`src/rtl/uart_pkg.sv`:
```
// Shared types and constants for the buffered UART transmitter.
package uart_pkg;

    typedef enum logic [2:0] {
        IDLE,
        START,
        DATA,
        PARITY,
        STOP,
        BREAK
    } tx_state_e;

    localparam logic PAR_EVEN  = 1'b0;
    localparam logic PAR_ODD   = 1'b1;
    localparam logic LINE_IDLE = 1'b1;

endpackage

```
`src/rtl/uart_sync_fifo.sv`:
```
// Single-clock FIFO with registered occupancy count; depth must be a power of two.
module uart_sync_fifo #(
    parameter int WIDTH = 8,
    parameter int DEPTH = 8
) (
    input  logic                     clk,
    input  logic                     rst_n,
    input  logic                     wr_en,
    input  logic [WIDTH-1:0]         wr_data,
    input  logic                     rd_en,
    output logic [WIDTH-1:0]         rd_data,
    output logic                     full,
    output logic                     empty,
    output logic [$clog2(DEPTH):0]   count
);
    localparam int AW = $clog2(DEPTH);

    logic [WIDTH-1:0] mem [DEPTH];
    logic [AW-1:0]    wr_ptr;
    logic [AW-1:0]    rd_ptr;
    logic             push;
    logic             pop;

    assign full    = (count == ($clog2(DEPTH)+1)'(DEPTH));
    assign empty   = (count == '0);
    assign push    = wr_en && !full;
    assign pop     = rd_en && !empty;
    assign rd_data = mem[rd_ptr];

    always_ff @(posedge clk) begin
        if (push) mem[wr_ptr] <= wr_data;
    end

    // Full/empty come from the count, so pointers simply wrap.
    always_ff @(posedge clk or negedge rst_n) begin
        if (!rst_n) begin
            wr_ptr <= '0;
            rd_ptr <= '0;
            count  <= '0;
        end else begin
            if (push) wr_ptr <= wr_ptr + 1'b1;
            if (pop)  rd_ptr <= rd_ptr + 1'b1;
            case ({push, pop})
                2'b10:   count <= count + 1'b1;
                2'b01:   count <= count - 1'b1;
                default: count <= count;
            endcase
        end
    end

endmodule

```
`src/rtl/uart_tx_fifo.sv`:
```
// Buffered UART transmitter: FIFO-fed frames, programmable bit period, parity, 1/2 stop bits.
// Optional break generation (send_break port) enabled by defining UART_TX_BREAK_EN.
module uart_tx_fifo
    import uart_pkg::*;
#(
    parameter int DATA_WIDTH = 8,
    parameter int FIFO_DEPTH = 8,
    parameter int PRESCALE_W = 16
) (
    input  logic                        clk,
    input  logic                        rst_n,
    input  logic                        PAR_EN,
    input  logic                        PAR_TYP,
    input  logic                        STOP2,
    input  logic [PRESCALE_W-1:0]       Prescale,
    input  logic [DATA_WIDTH-1:0]       P_DATA,
    input  logic                        data_valid,
`ifdef UART_TX_BREAK_EN
    input  logic                        send_break,
`endif
    output logic                        ready,
    output logic                        TX_out,
    output logic                        busy,
    output logic [$clog2(FIFO_DEPTH):0] fifo_count
);
    localparam int IDX_W = $clog2(DATA_WIDTH);

    tx_state_e              state_q, state_d;
    logic [PRESCALE_W-1:0]  timer_q, timer_d, prescale_q, period_m1;
    logic [IDX_W-1:0]       bit_idx_q, bit_idx_d;
    logic [DATA_WIDTH-1:0]  shift_q, shift_d, head;
    logic                   stop_idx_q, stop_idx_d;
    logic                   tx_q, tx_d, busy_q, busy_d;
    logic                   par_q, par_en_q, stop2_q;
    logic                   fifo_full, fifo_empty, pop, cfg_ld, frame_done, bit_end;
`ifdef UART_TX_BREAK_EN
    logic                   mark_q, mark_d;
`endif

    uart_sync_fifo #(.WIDTH(DATA_WIDTH), .DEPTH(FIFO_DEPTH)) u_fifo (
        .clk     (clk),
        .rst_n   (rst_n),
        .wr_en   (data_valid),
        .wr_data (P_DATA),
        .rd_en   (pop),
        .rd_data (head),
        .full    (fifo_full),
        .empty   (fifo_empty),
        .count   (fifo_count)
    );

    assign ready     = !fifo_full;
    assign TX_out    = tx_q;
    assign busy      = busy_q;
    assign period_m1 = (prescale_q == '0) ? '0 : prescale_q - 1'b1;
    assign bit_end   = (timer_q >= period_m1);

    always_comb begin
        state_d    = state_q;
        timer_d    = timer_q + 1'b1;
        bit_idx_d  = bit_idx_q;
        stop_idx_d = stop_idx_q;
        shift_d    = shift_q;
        tx_d       = tx_q;
        busy_d     = busy_q;
        pop        = 1'b0;
        cfg_ld     = 1'b0;
        frame_done = 1'b0;
`ifdef UART_TX_BREAK_EN
        mark_d     = mark_q;
`endif
        case (state_q)
            IDLE: frame_done = 1'b1;
            START: if (bit_end) begin
                state_d   = DATA;
                timer_d   = '0;
                bit_idx_d = '0;
                tx_d      = shift_q[0];
            end
            DATA: if (bit_end) begin
                timer_d = '0;
                if (bit_idx_q == IDX_W'(DATA_WIDTH-1)) begin
                    if (par_en_q) begin
                        state_d = PARITY;
                        tx_d    = par_q;
                    end else begin
                        state_d    = STOP;
                        stop_idx_d = 1'b0;
                        tx_d       = LINE_IDLE;
                    end
                end else begin
                    bit_idx_d = bit_idx_q + 1'b1;
                    shift_d   = shift_q >> 1;
                    tx_d      = shift_q[1];
                end
            end
            PARITY: if (bit_end) begin
                state_d    = STOP;
                timer_d    = '0;
                stop_idx_d = 1'b0;
                tx_d       = LINE_IDLE;
            end
            STOP: if (bit_end) begin
                timer_d = '0;
                if (stop2_q && !stop_idx_q) stop_idx_d = 1'b1;
                else                        frame_done = 1'b1;
            end
`ifdef UART_TX_BREAK_EN
            // Hold the line low while requested, then one bit period of mark.
            BREAK: begin
                if (mark_q) begin
                    if (bit_end) begin
                        state_d = IDLE;
                        timer_d = '0;
                        mark_d  = 1'b0;
                        tx_d    = LINE_IDLE;
                        busy_d  = 1'b0;
                    end
                end else begin
                    timer_d = '0;
                    if (!send_break) begin
                        mark_d = 1'b1;
                        tx_d   = LINE_IDLE;
                    end
                end
            end
`endif
            default: state_d = IDLE;
        endcase

        // End of frame (or idle): the next word pops in the same cycle, so no gap.
        if (frame_done) begin
            timer_d = '0;
`ifdef UART_TX_BREAK_EN
            if (send_break) begin
                state_d = BREAK;
                cfg_ld  = 1'b1;
                mark_d  = 1'b0;
                tx_d    = 1'b0;
                busy_d  = 1'b1;
            end else
`endif
            if (!fifo_empty) begin
                state_d = START;
                pop     = 1'b1;
                cfg_ld  = 1'b1;
                shift_d = head;
                tx_d    = 1'b0;
                busy_d  = 1'b1;
            end else begin
                state_d = IDLE;
                tx_d    = LINE_IDLE;
                busy_d  = 1'b0;
            end
        end
    end

    always_ff @(posedge clk or negedge rst_n) begin
        if (!rst_n) begin
            state_q    <= IDLE;
            timer_q    <= '0;
            bit_idx_q  <= '0;
            stop_idx_q <= 1'b0;
            shift_q    <= '0;
            tx_q       <= LINE_IDLE;
            busy_q     <= 1'b0;
            par_q      <= 1'b0;
            par_en_q   <= 1'b0;
            stop2_q    <= 1'b0;
            prescale_q <= '0;
`ifdef UART_TX_BREAK_EN
            mark_q     <= 1'b0;
`endif
        end else begin
            state_q    <= state_d;
            timer_q    <= timer_d;
            bit_idx_q  <= bit_idx_d;
            stop_idx_q <= stop_idx_d;
            shift_q    <= shift_d;
            tx_q       <= tx_d;
            busy_q     <= busy_d;
`ifdef UART_TX_BREAK_EN
            mark_q     <= mark_d;
`endif
            if (cfg_ld) begin
                par_en_q   <= PAR_EN;
                stop2_q    <= STOP2;
                prescale_q <= Prescale;
                par_q      <= (^head) ^ (PAR_TYP == PAR_ODD);
            end
        end
    end

endmodule

```
`config.mk`:
```
export PLATFORM = asap7
export DESIGN_NAME = uart_tx_fifo
export DESIGN_NICKNAME = d
export VERILOG_FILES = /design/src/rtl/uart_pkg.sv /design/src/rtl/uart_sync_fifo.sv /design/src/rtl/uart_tx_fifo.sv
export SDC_FILE = /design/constraint.sdc
export NUM_CORES = 1
export LEC_CHECK = 0
export ABC_AREA = 1
export BUFFER_PORTS_ARGS = -buffer_cell BUFx4_ASAP7_75t_R
export CORE_MARGIN = 2.5
export CORE_UTILIZATION = 35
export CORNER = BC
export CTS_CLUSTER_DIAMETER = 5
export DETAILED_ROUTE_END_ITERATION = 7
export HOLD_SLACK_MARGIN = 15.0
export PLACE_DENSITY = 0.49
export SLEW_MARGIN = 20
export SYNTH_ARGS = -nofsm -noshare
export SYNTH_HDL_FRONTEND = slang
export SYNTH_SLANG_ARGS = --single-unit
```
`constraint.sdc`:
```
# times in ps, capacitances in fF
create_clock -name clk -period 1155 [get_ports clk]
set_clock_uncertainty 15 [all_clocks]
set_input_delay 173.25 -clock clk [delete_from_list [all_inputs] [get_ports clk]]
set_output_delay 173.25 -clock clk [all_outputs]
set_load 0.5 [all_outputs]
```
==> impl_metrics.json, run 1 <==
{
  "ant_nets": 0,
  "port_buffers": 36,
  "synth_seq_cells": 126,
  "start_util_pct": 36.02,
  "synth_area_per_cell_um2": 0.1302,
  "synth_compound_area_share_pct": 24.49,
  "diodes": 0,
  "coreArea_um2": 286.6,
  "cp-end-kind": "flop",
  "grt_pass1_vias": 6457,
  "synthXorXnorAreaFrac_pct": 4.365,
  "cts_tree": "built",
  "fin_crit_sh_pct": 40.88,
  "syn_to_final_growth_pct": 13.52,
  "avgRoutedWirePerCell_um": 1.945,
  "clkLatencyLatePin_ps": 64,
  "fp-row-count": 62,
  "rsz0062_at_grt": "false",
  "required_ps": 1187,
  "numCtsBuffers": 17,
  "wl_m4_um": 108,
  "drv_slew": 0,
  "fmax_ghz": 2.118,
  "die_w_um": 22.17,
  "wl_m3_um": 1017,
  "setup_tns_ps": 0,
  "hold_path_class": "flop to flop",
  "wl_m2_um": 812,
  "synth_cell_types": 35,
  "cts_root_buf": "BUFx4",
  "status": "completed",
  "num_vias": 6681,
  "fin_cells": 1020,
  "final_area_um2": 117.2,
  "netlist_area_um2": 103.2,
  "drc": 0,
  "worst_slew_pin_slew_ps": 171.5,
  "gr-total-overflow": 0,
  "cts_buffer_depth": 2,
  "dp.cells": 988,
  "yosysWarnings": 1,
  "via_per_inst": 6.550,
  "worstSetupPathType": "flop to flop",
  "synthAdderAreaFrac_pct": 0.5792,
  "p_leak_nw": 62.91,
  "drt_first_pass_iters": 3,
  "crit_fanout": 9,
  "place_area_um2": 111.2,
  "gp_congestion": 0.5363,
  "setup_viol": 0,
  "ys_seq_area_share_pct": 40.85,
  "synthSimpleGateAreaFrac_pct": 23.27,
  "grt_util_all_layers_pct": 5.050,
  "routed_wl_um": 1984,
  "nets": 914,
  "synthFlopType": "DFFHQNx1",
  "cts_hold_buf": 0,
  "io_pins": 37,
  "maxCapViolations": 0,
  "startpoint_type": "flop",
  "cts_sinks": 126,
  "cts-htree-levels": 4,
  "post-route-min-period_ps": 472.2,
  "crit_arrival_ps": 504,
  "async_flop_share_pct": 49.21,
  "grt_max_degree": 63,
  "max-slew-margin-rel_pct": 46.42,
  "cts_setup_buffers": 0,
  "clk_pin_slew_worst_paths_ps": 12,
  "finalHoldViolCount": 0,
  "chipHeight_um": 22.17,
  "cts_resized": 0,
  "first_iter_violations": 107,
  "die-area_um2": 491.6,
  "max-vdd-ir-drop_v": 0.002413,
  "syn-instance-count": 793,
  "power_density_nw_per_um2": 9852,
  "synth_comb_area_leader": "compound AO/OA/AOI/OAI gates",
  "grt_pass1_wl_um": 3205,
  "dp_hpwl_um": 1503,
  "drive_gt1_share_pct": 18.30
}
[layout make-up]
cell class / instances / area [um^2]
Sequential cell: 126 / 42.17
Timing Repair Buffer: 37 / 3.762
Clock buffer: 23 / 4.957
Inverter: 103 / 4.534
Fill cell: 1439 / 169.4
Multi-Input combinational cell: 536 / 54.40
Tap cell: 124 / 3.616
Tie cell: 62 / 2.712
Clock inverter: 9 / 1.021
[metrics by stage]
stage                     total power, mW  util (%)  hold WS [ps]  setup slack, ps
after floorplan                    0.9005         -         21.11            708.7
after global placement             0.9549     38.80         22.88            691.5
after detailed placement           0.9594     38.80         23.29            683.2
after CTS                           1.163     40.89         23.52            680.0
after global routing                1.200     40.89         24.90            659.0
final                               1.154     40.89         23.42            682.8
[worst max-delay path: stages (launching register included)]
cell         delay [ps]
DFFASRHQNx1          55
NAND2x2              22
NOR2x2               22
NAND2x2              32
NOR2x2               24
NAND2x1              22
NAND2x1              16
XOR2x2               28
NOR2x1                8
NAND2x1              11
NOR2x1               10
NAND2x1               9
NAND2x1              15
OAI21x1              28
NOR2x2               14
NAND2x1              19
INVx1                13
FAx1                 32
INVx1                21
AOI21x1              14
OAI21x1              10
NAND2x1              11
[synthesized netlist by cell type (all sizes together) (2+ instances only)]
cell type | n | share of area [%]
NOR2 | 136 | 12
AO21 | 132 | 11
INV | 103 | 4.4
DFFHQN | 64 | 18
NAND2 | 63 | 5.6
DFFASRHQN | 62 | 23
OAI21 | 33 | 3.7
OA21 | 30 | 3.0
AOI21 | 29 | 3.3
AND3 | 27 | 2.3
BUF | 27 | 2.0
XOR2 | 26 | 4.1
AND2 | 16 | 1.4
NAND3 | 9 | 1.5
AOI22 | 8 | 1.1
AO32 | 4 | 0.45
MAJ | 3 | 0.38
NOR3 | 3 | 0.47
OA22 | 3 | 0.42
OR2 | 3 | 0.25
AO221 | 2 | 0.28
AO22 | 2 | 0.25
OA221 | 2 | 0.45
XNOR2 | 2 | 0.31
[logic make-up (layout without fill, tap and decap cells)]
| family | Yosys count | after routing |
|---|---|---|
| xor gates and xnor gates | 28 | 28 |
| and+or+nand+nor | 257 | 257 |
| DFF | 126 | 126 |
| buffers and inverters | 130 | 172 |
| AOI/OAI and AO/OA | 247 | 247 |
| other | 1 | 62 |
| adders and majority gates | 4 | 4 |
[per-layer routing]
layer,GRT usage [%],up-vias,share of wire (%)
M7,0,-,0
M6,0,0,0
M5,1.288,2,2.2
M4,1.599,41,5.4
M3,10.61,195,51
M2,10.92,3750,41
M1,-,2693,-
[state kept, by name, indices dropped and copies added (netlist names)]
| register | count |
|---|---|
| shift_q | 8 |
| stop_idx_q | 1 |
| stop2_q | 1 |
| busy | 1 |
| u_fifo.mem | 64 |
| bit_idx_q | 3 |
| u_fifo.rd_ptr | 3 |
| timer_q | 16 |
| u_fifo.count | 4 |
| par_q | 1 |
| u_fifo.wr_ptr | 3 |
| state_q | 3 |
| TX_out | 1 |
| par_en_q | 1 |
| prescale_q | 16 |
[cells in the final DEF (no fill, tap or decap), types with 5 or more instances in the layout]
| cell | n |
|---|---|
| AOI22x1 | 8 |
| AND2x2 | 16 |
| INVx3 | 6 |
| OAI21x1 | 33 |
| AOI21x1 | 29 |
| NAND2x1 | 59 |
| OA21x2 | 30 |
| AND3x1 | 27 |
| NAND3x1 | 8 |
| AO21x1 | 132 |
| BUFx10 | 16 |
| DFFHQNx1 | 64 |
| TIEHIx1 | 62 |
| DFFASRHQNx1 | 62 |
| XOR2x2 | 25 |
| BUFx4 | 37 |
| INVx1 | 102 |
| NOR2x2 | 5 |
| NOR2x1 | 131 |
[path summary, 6_finish.rpt]
| kind | start | endpoint | slack (ps) | depth (start not counted) |
|---|---|---|---|---|
| setup / recovery | prescale_q[1] | u_fifo.count[2] | 683 | 21 |
| hold / removal | shift_q[6] | shift_q[6] | 23 | 1 |
| setup reg to reg | prescale_q[1] | u_fifo.count[2] | 683 | 21 |
| hold reg to reg | shift_q[6] | shift_q[6] | 23 | 1 |
| max in group asynchronous | rst_n | u_fifo.count[1] | 959 | 1 |
| min in group asynchronous | rst_n | par_en_q | 113 | 1 |
[report_power, final]
group	internal, mW	leakage (nW)	switching, mW	total [mW]
Sequential	0.285	16.8	0.0721	0.357
Combinational	0.298	40.7	0.297	0.595
Clock	0.126	5.39	0.0759	0.202
Note: power is estimated with default switching activity, not from simulation.
==> run 2: changes to the inputs <==
Settings changed: PLACE_DENSITY 0.49 to 0.5.
Clock period 1155 ps to 380 ps, I/O delays scaled along.
==> run 2 against run 1 <==
First-iteration DRC count decreased by 12%. Worst setup slack lost 670 ps. Critical path depth stayed put. Critical endpoint unchanged.
==> impl_metrics.json, run 2 (same netlist as run 1, synthesis figures left out) <==
{
  "max-vdd-ir-drop_v": 0.008274,
  "grt_max_degree": 55,
  "worst_slew_pin_slew_ps": 114.8,
  "max-slew-margin-rel_pct": 64.13,
  "avgRoutedWirePerCell_um": 1.810,
  "cts_tree": "built",
  "dp_hpwl_um": 1551,
  "drv_slew": 0,
  "fmax_ghz": 2.702,
  "hold_path_class": "input pin to flop",
  "nets": 1037,
  "coreArea_um2": 286.6,
  "setup_tns_ps": 0,
  "clockPowerShare_pct": 15.9,
  "worstSetupPathType": "flop to flop",
  "required_ps": 411,
  "fp-row-count": 62,
  "ant_nets": 0,
  "power_density_nw_per_um2": 28830,
  "setup_viol": 0,
  "cts_buffer_depth": 2,
  "num_vias": 7029,
  "routed_wl_um": 2069,
  "final_area_um2": 127.5,
  "finalHoldViolCount": 0,
  "cts_sinks": 126,
  "gp_congestion": 0.5432,
  "cts_root_buf": "BUFx4",
  "largest_reg_flops": 64,
  "first_iter_violations": 94,
  "fin_crit_sh_pct": 97.38,
  "startpoint_type": "flop",
  "port_buffers": 36,
  "numCtsBuffers": 17,
  "grt_pass1_vias": 6647,
  "drc": 0,
  "grt_util_all_layers_pct": 5.237,
  "layout_common_cells": "AO21x1 (132), NOR2x1 (129), INVx1 (101)",
  "start_util_pct": 36.02,
  "fillCellCount": 1543,
  "crit_fanout": 5,
  "cts-htree-levels": 4,
  "rsz0062_at_grt": "true",
  "drt_first_pass_iters": 4,
  "die_w_um": 22.17,
  "via_per_inst": 6.150,
  "io_pins": 37,
  "reg.largest.list": "u_fifo.mem: 64 flops, prescale_q: 16 flops, timer_q: 16 flops",
  "layout_commonest_cell": "AO21x1",
  "crit_arrival_ps": 401,
  "chipHeight_um": 22.17,
  "p_leak_nw": 71.70,
  "post-route-min-period_ps": 370.0,
  "drive_gt1_share_pct": 29.05,
  "regMostFlops": "u_fifo.mem",
  "internal_power_mw": 2.287,
  "grt_pass1_wl_um": 3292,
  "p_switching_mw": 1.387,
  "maxCapViolations": 0,
  "cp-end-kind": "flop",
  "multiInputGateArea_um2": 54.94,
  "p_seq_share_pct": 28.1,
  "gr-total-overflow": 0,
  "place_area_um2": 116.0,
  "status": "completed",
  "diodes": 0,
  "regArea_um2": 42.17,
  "syn_to_final_growth_pct": 23.49,
  "die-area_um2": 491.6,
  "clkLatencyLatePin_ps": 63,
  "clk_pin_slew_worst_paths_ps": 13,
  "p_sw_share_pct": 37.74,
  "pwr-share-comb_pct": 55.9
}
run 2: cell count changes in the layout (fill, tap and decap cells not counted), moves of 5 or more:
cell | previous run | this run
NAND2x1 | 59 | 54
NAND2x2 | 4 | 9
BUFx6f | 0 | 5
BUFx2 | 1 | 64
BUFx3 | 1 | 56
run 2: metal layers:
metal	wire length, um	track usage [%]
M2	819	10.80
M3	1105	11.58
M4	90	1.519
M5	55	1.305
M6	0	0
M7	0	0
run 2: worst paths after layout:
path,start,end,slack (ps),depth (start not counted)
max,prescale_q[0],u_fifo.count[2],10,21
min reg2reg,shift_q[6],shift_q[6],23,1
min in group asynchronous,rst_n,prescale_q[12],36,4
max reg2reg,prescale_q[0],u_fifo.count[2],10,21
min,Prescale[11],prescale_q[11],21,4
max in group asynchronous,rst_n,TX_out,259,4
run 2: layout make-up:
class	instances	area share (%)
clock buffer	24	3.809
tie	62	2.128
multi-input combinational	536	43.10
tap	124	2.837
inverter	103	3.569
clock inverter	8	0.4919
sequential	126	33.08
timing repair buffer	160	10.98
run 2: timing repair:
| action | 4_1_cts | 5_1_grt |
|---|---|---|
| setup endpoints to repair | 1 | 12 |
| hold buffers | 62 | 0 |
| pin swaps | 0 | 25 |
| gates resized for setup | 2 | 3 |
| setup buffers | 0 | 12 |
| endpoints found under the hold margin | 140 | 0 |
run 2: metrics by stage:
stage | power [mW] | cells | setup slack, ps | util [%] | hold WS (ps)
detailed placement | 3.063 | 1037 | 2.179 | 40.47 | 22.73
CTS | 3.671 | 1131 | 1.043 | 44.02 | 18.78
global route | 3.824 | 1143 | -5.192 | 44.48 | 17.39
floorplan | 2.745 | 854 | -56.54 | - | 16.21
finish | 3.674 | 1143 | 9.955 | 44.48 | 20.65
global placement | 3.062 | 1037 | 4.414 | 40.47 | 23.16
run 2: critical path, cell delays in order (launching register included):
cell and delay [ps]:
DFFASRHQNx1 49, NAND2x2 17, NOR2x2 13, NAND2x2 20, BUFx6f 18, XOR2x2 27, NAND2x2 7, XOR2x2 24
NOR2x1 8, NAND2x1 9, NOR2x1 9, NAND2x1 11, NAND2x1 10, OAI21x1 17, NOR2x2 14, NAND2x2 10
INVx2 8, FAx1 19, INVx1 17, AOI21x1 14, OAI21x1 8, NAND2x1 8
run 2: power groups by stage:
stage	Clock, mW	Combinational [mW]	Sequential [mW]
6_report	0.586	2.05	1.03
5_1_grt	0.612	2.16	1.05
4_1_cts	0.593	2.04	1.04
3_5_place_dp	0	2.02	1.05
3_3_place_gp	0	2.01	1.05
2_1_floorplan	0	1.70	1.05
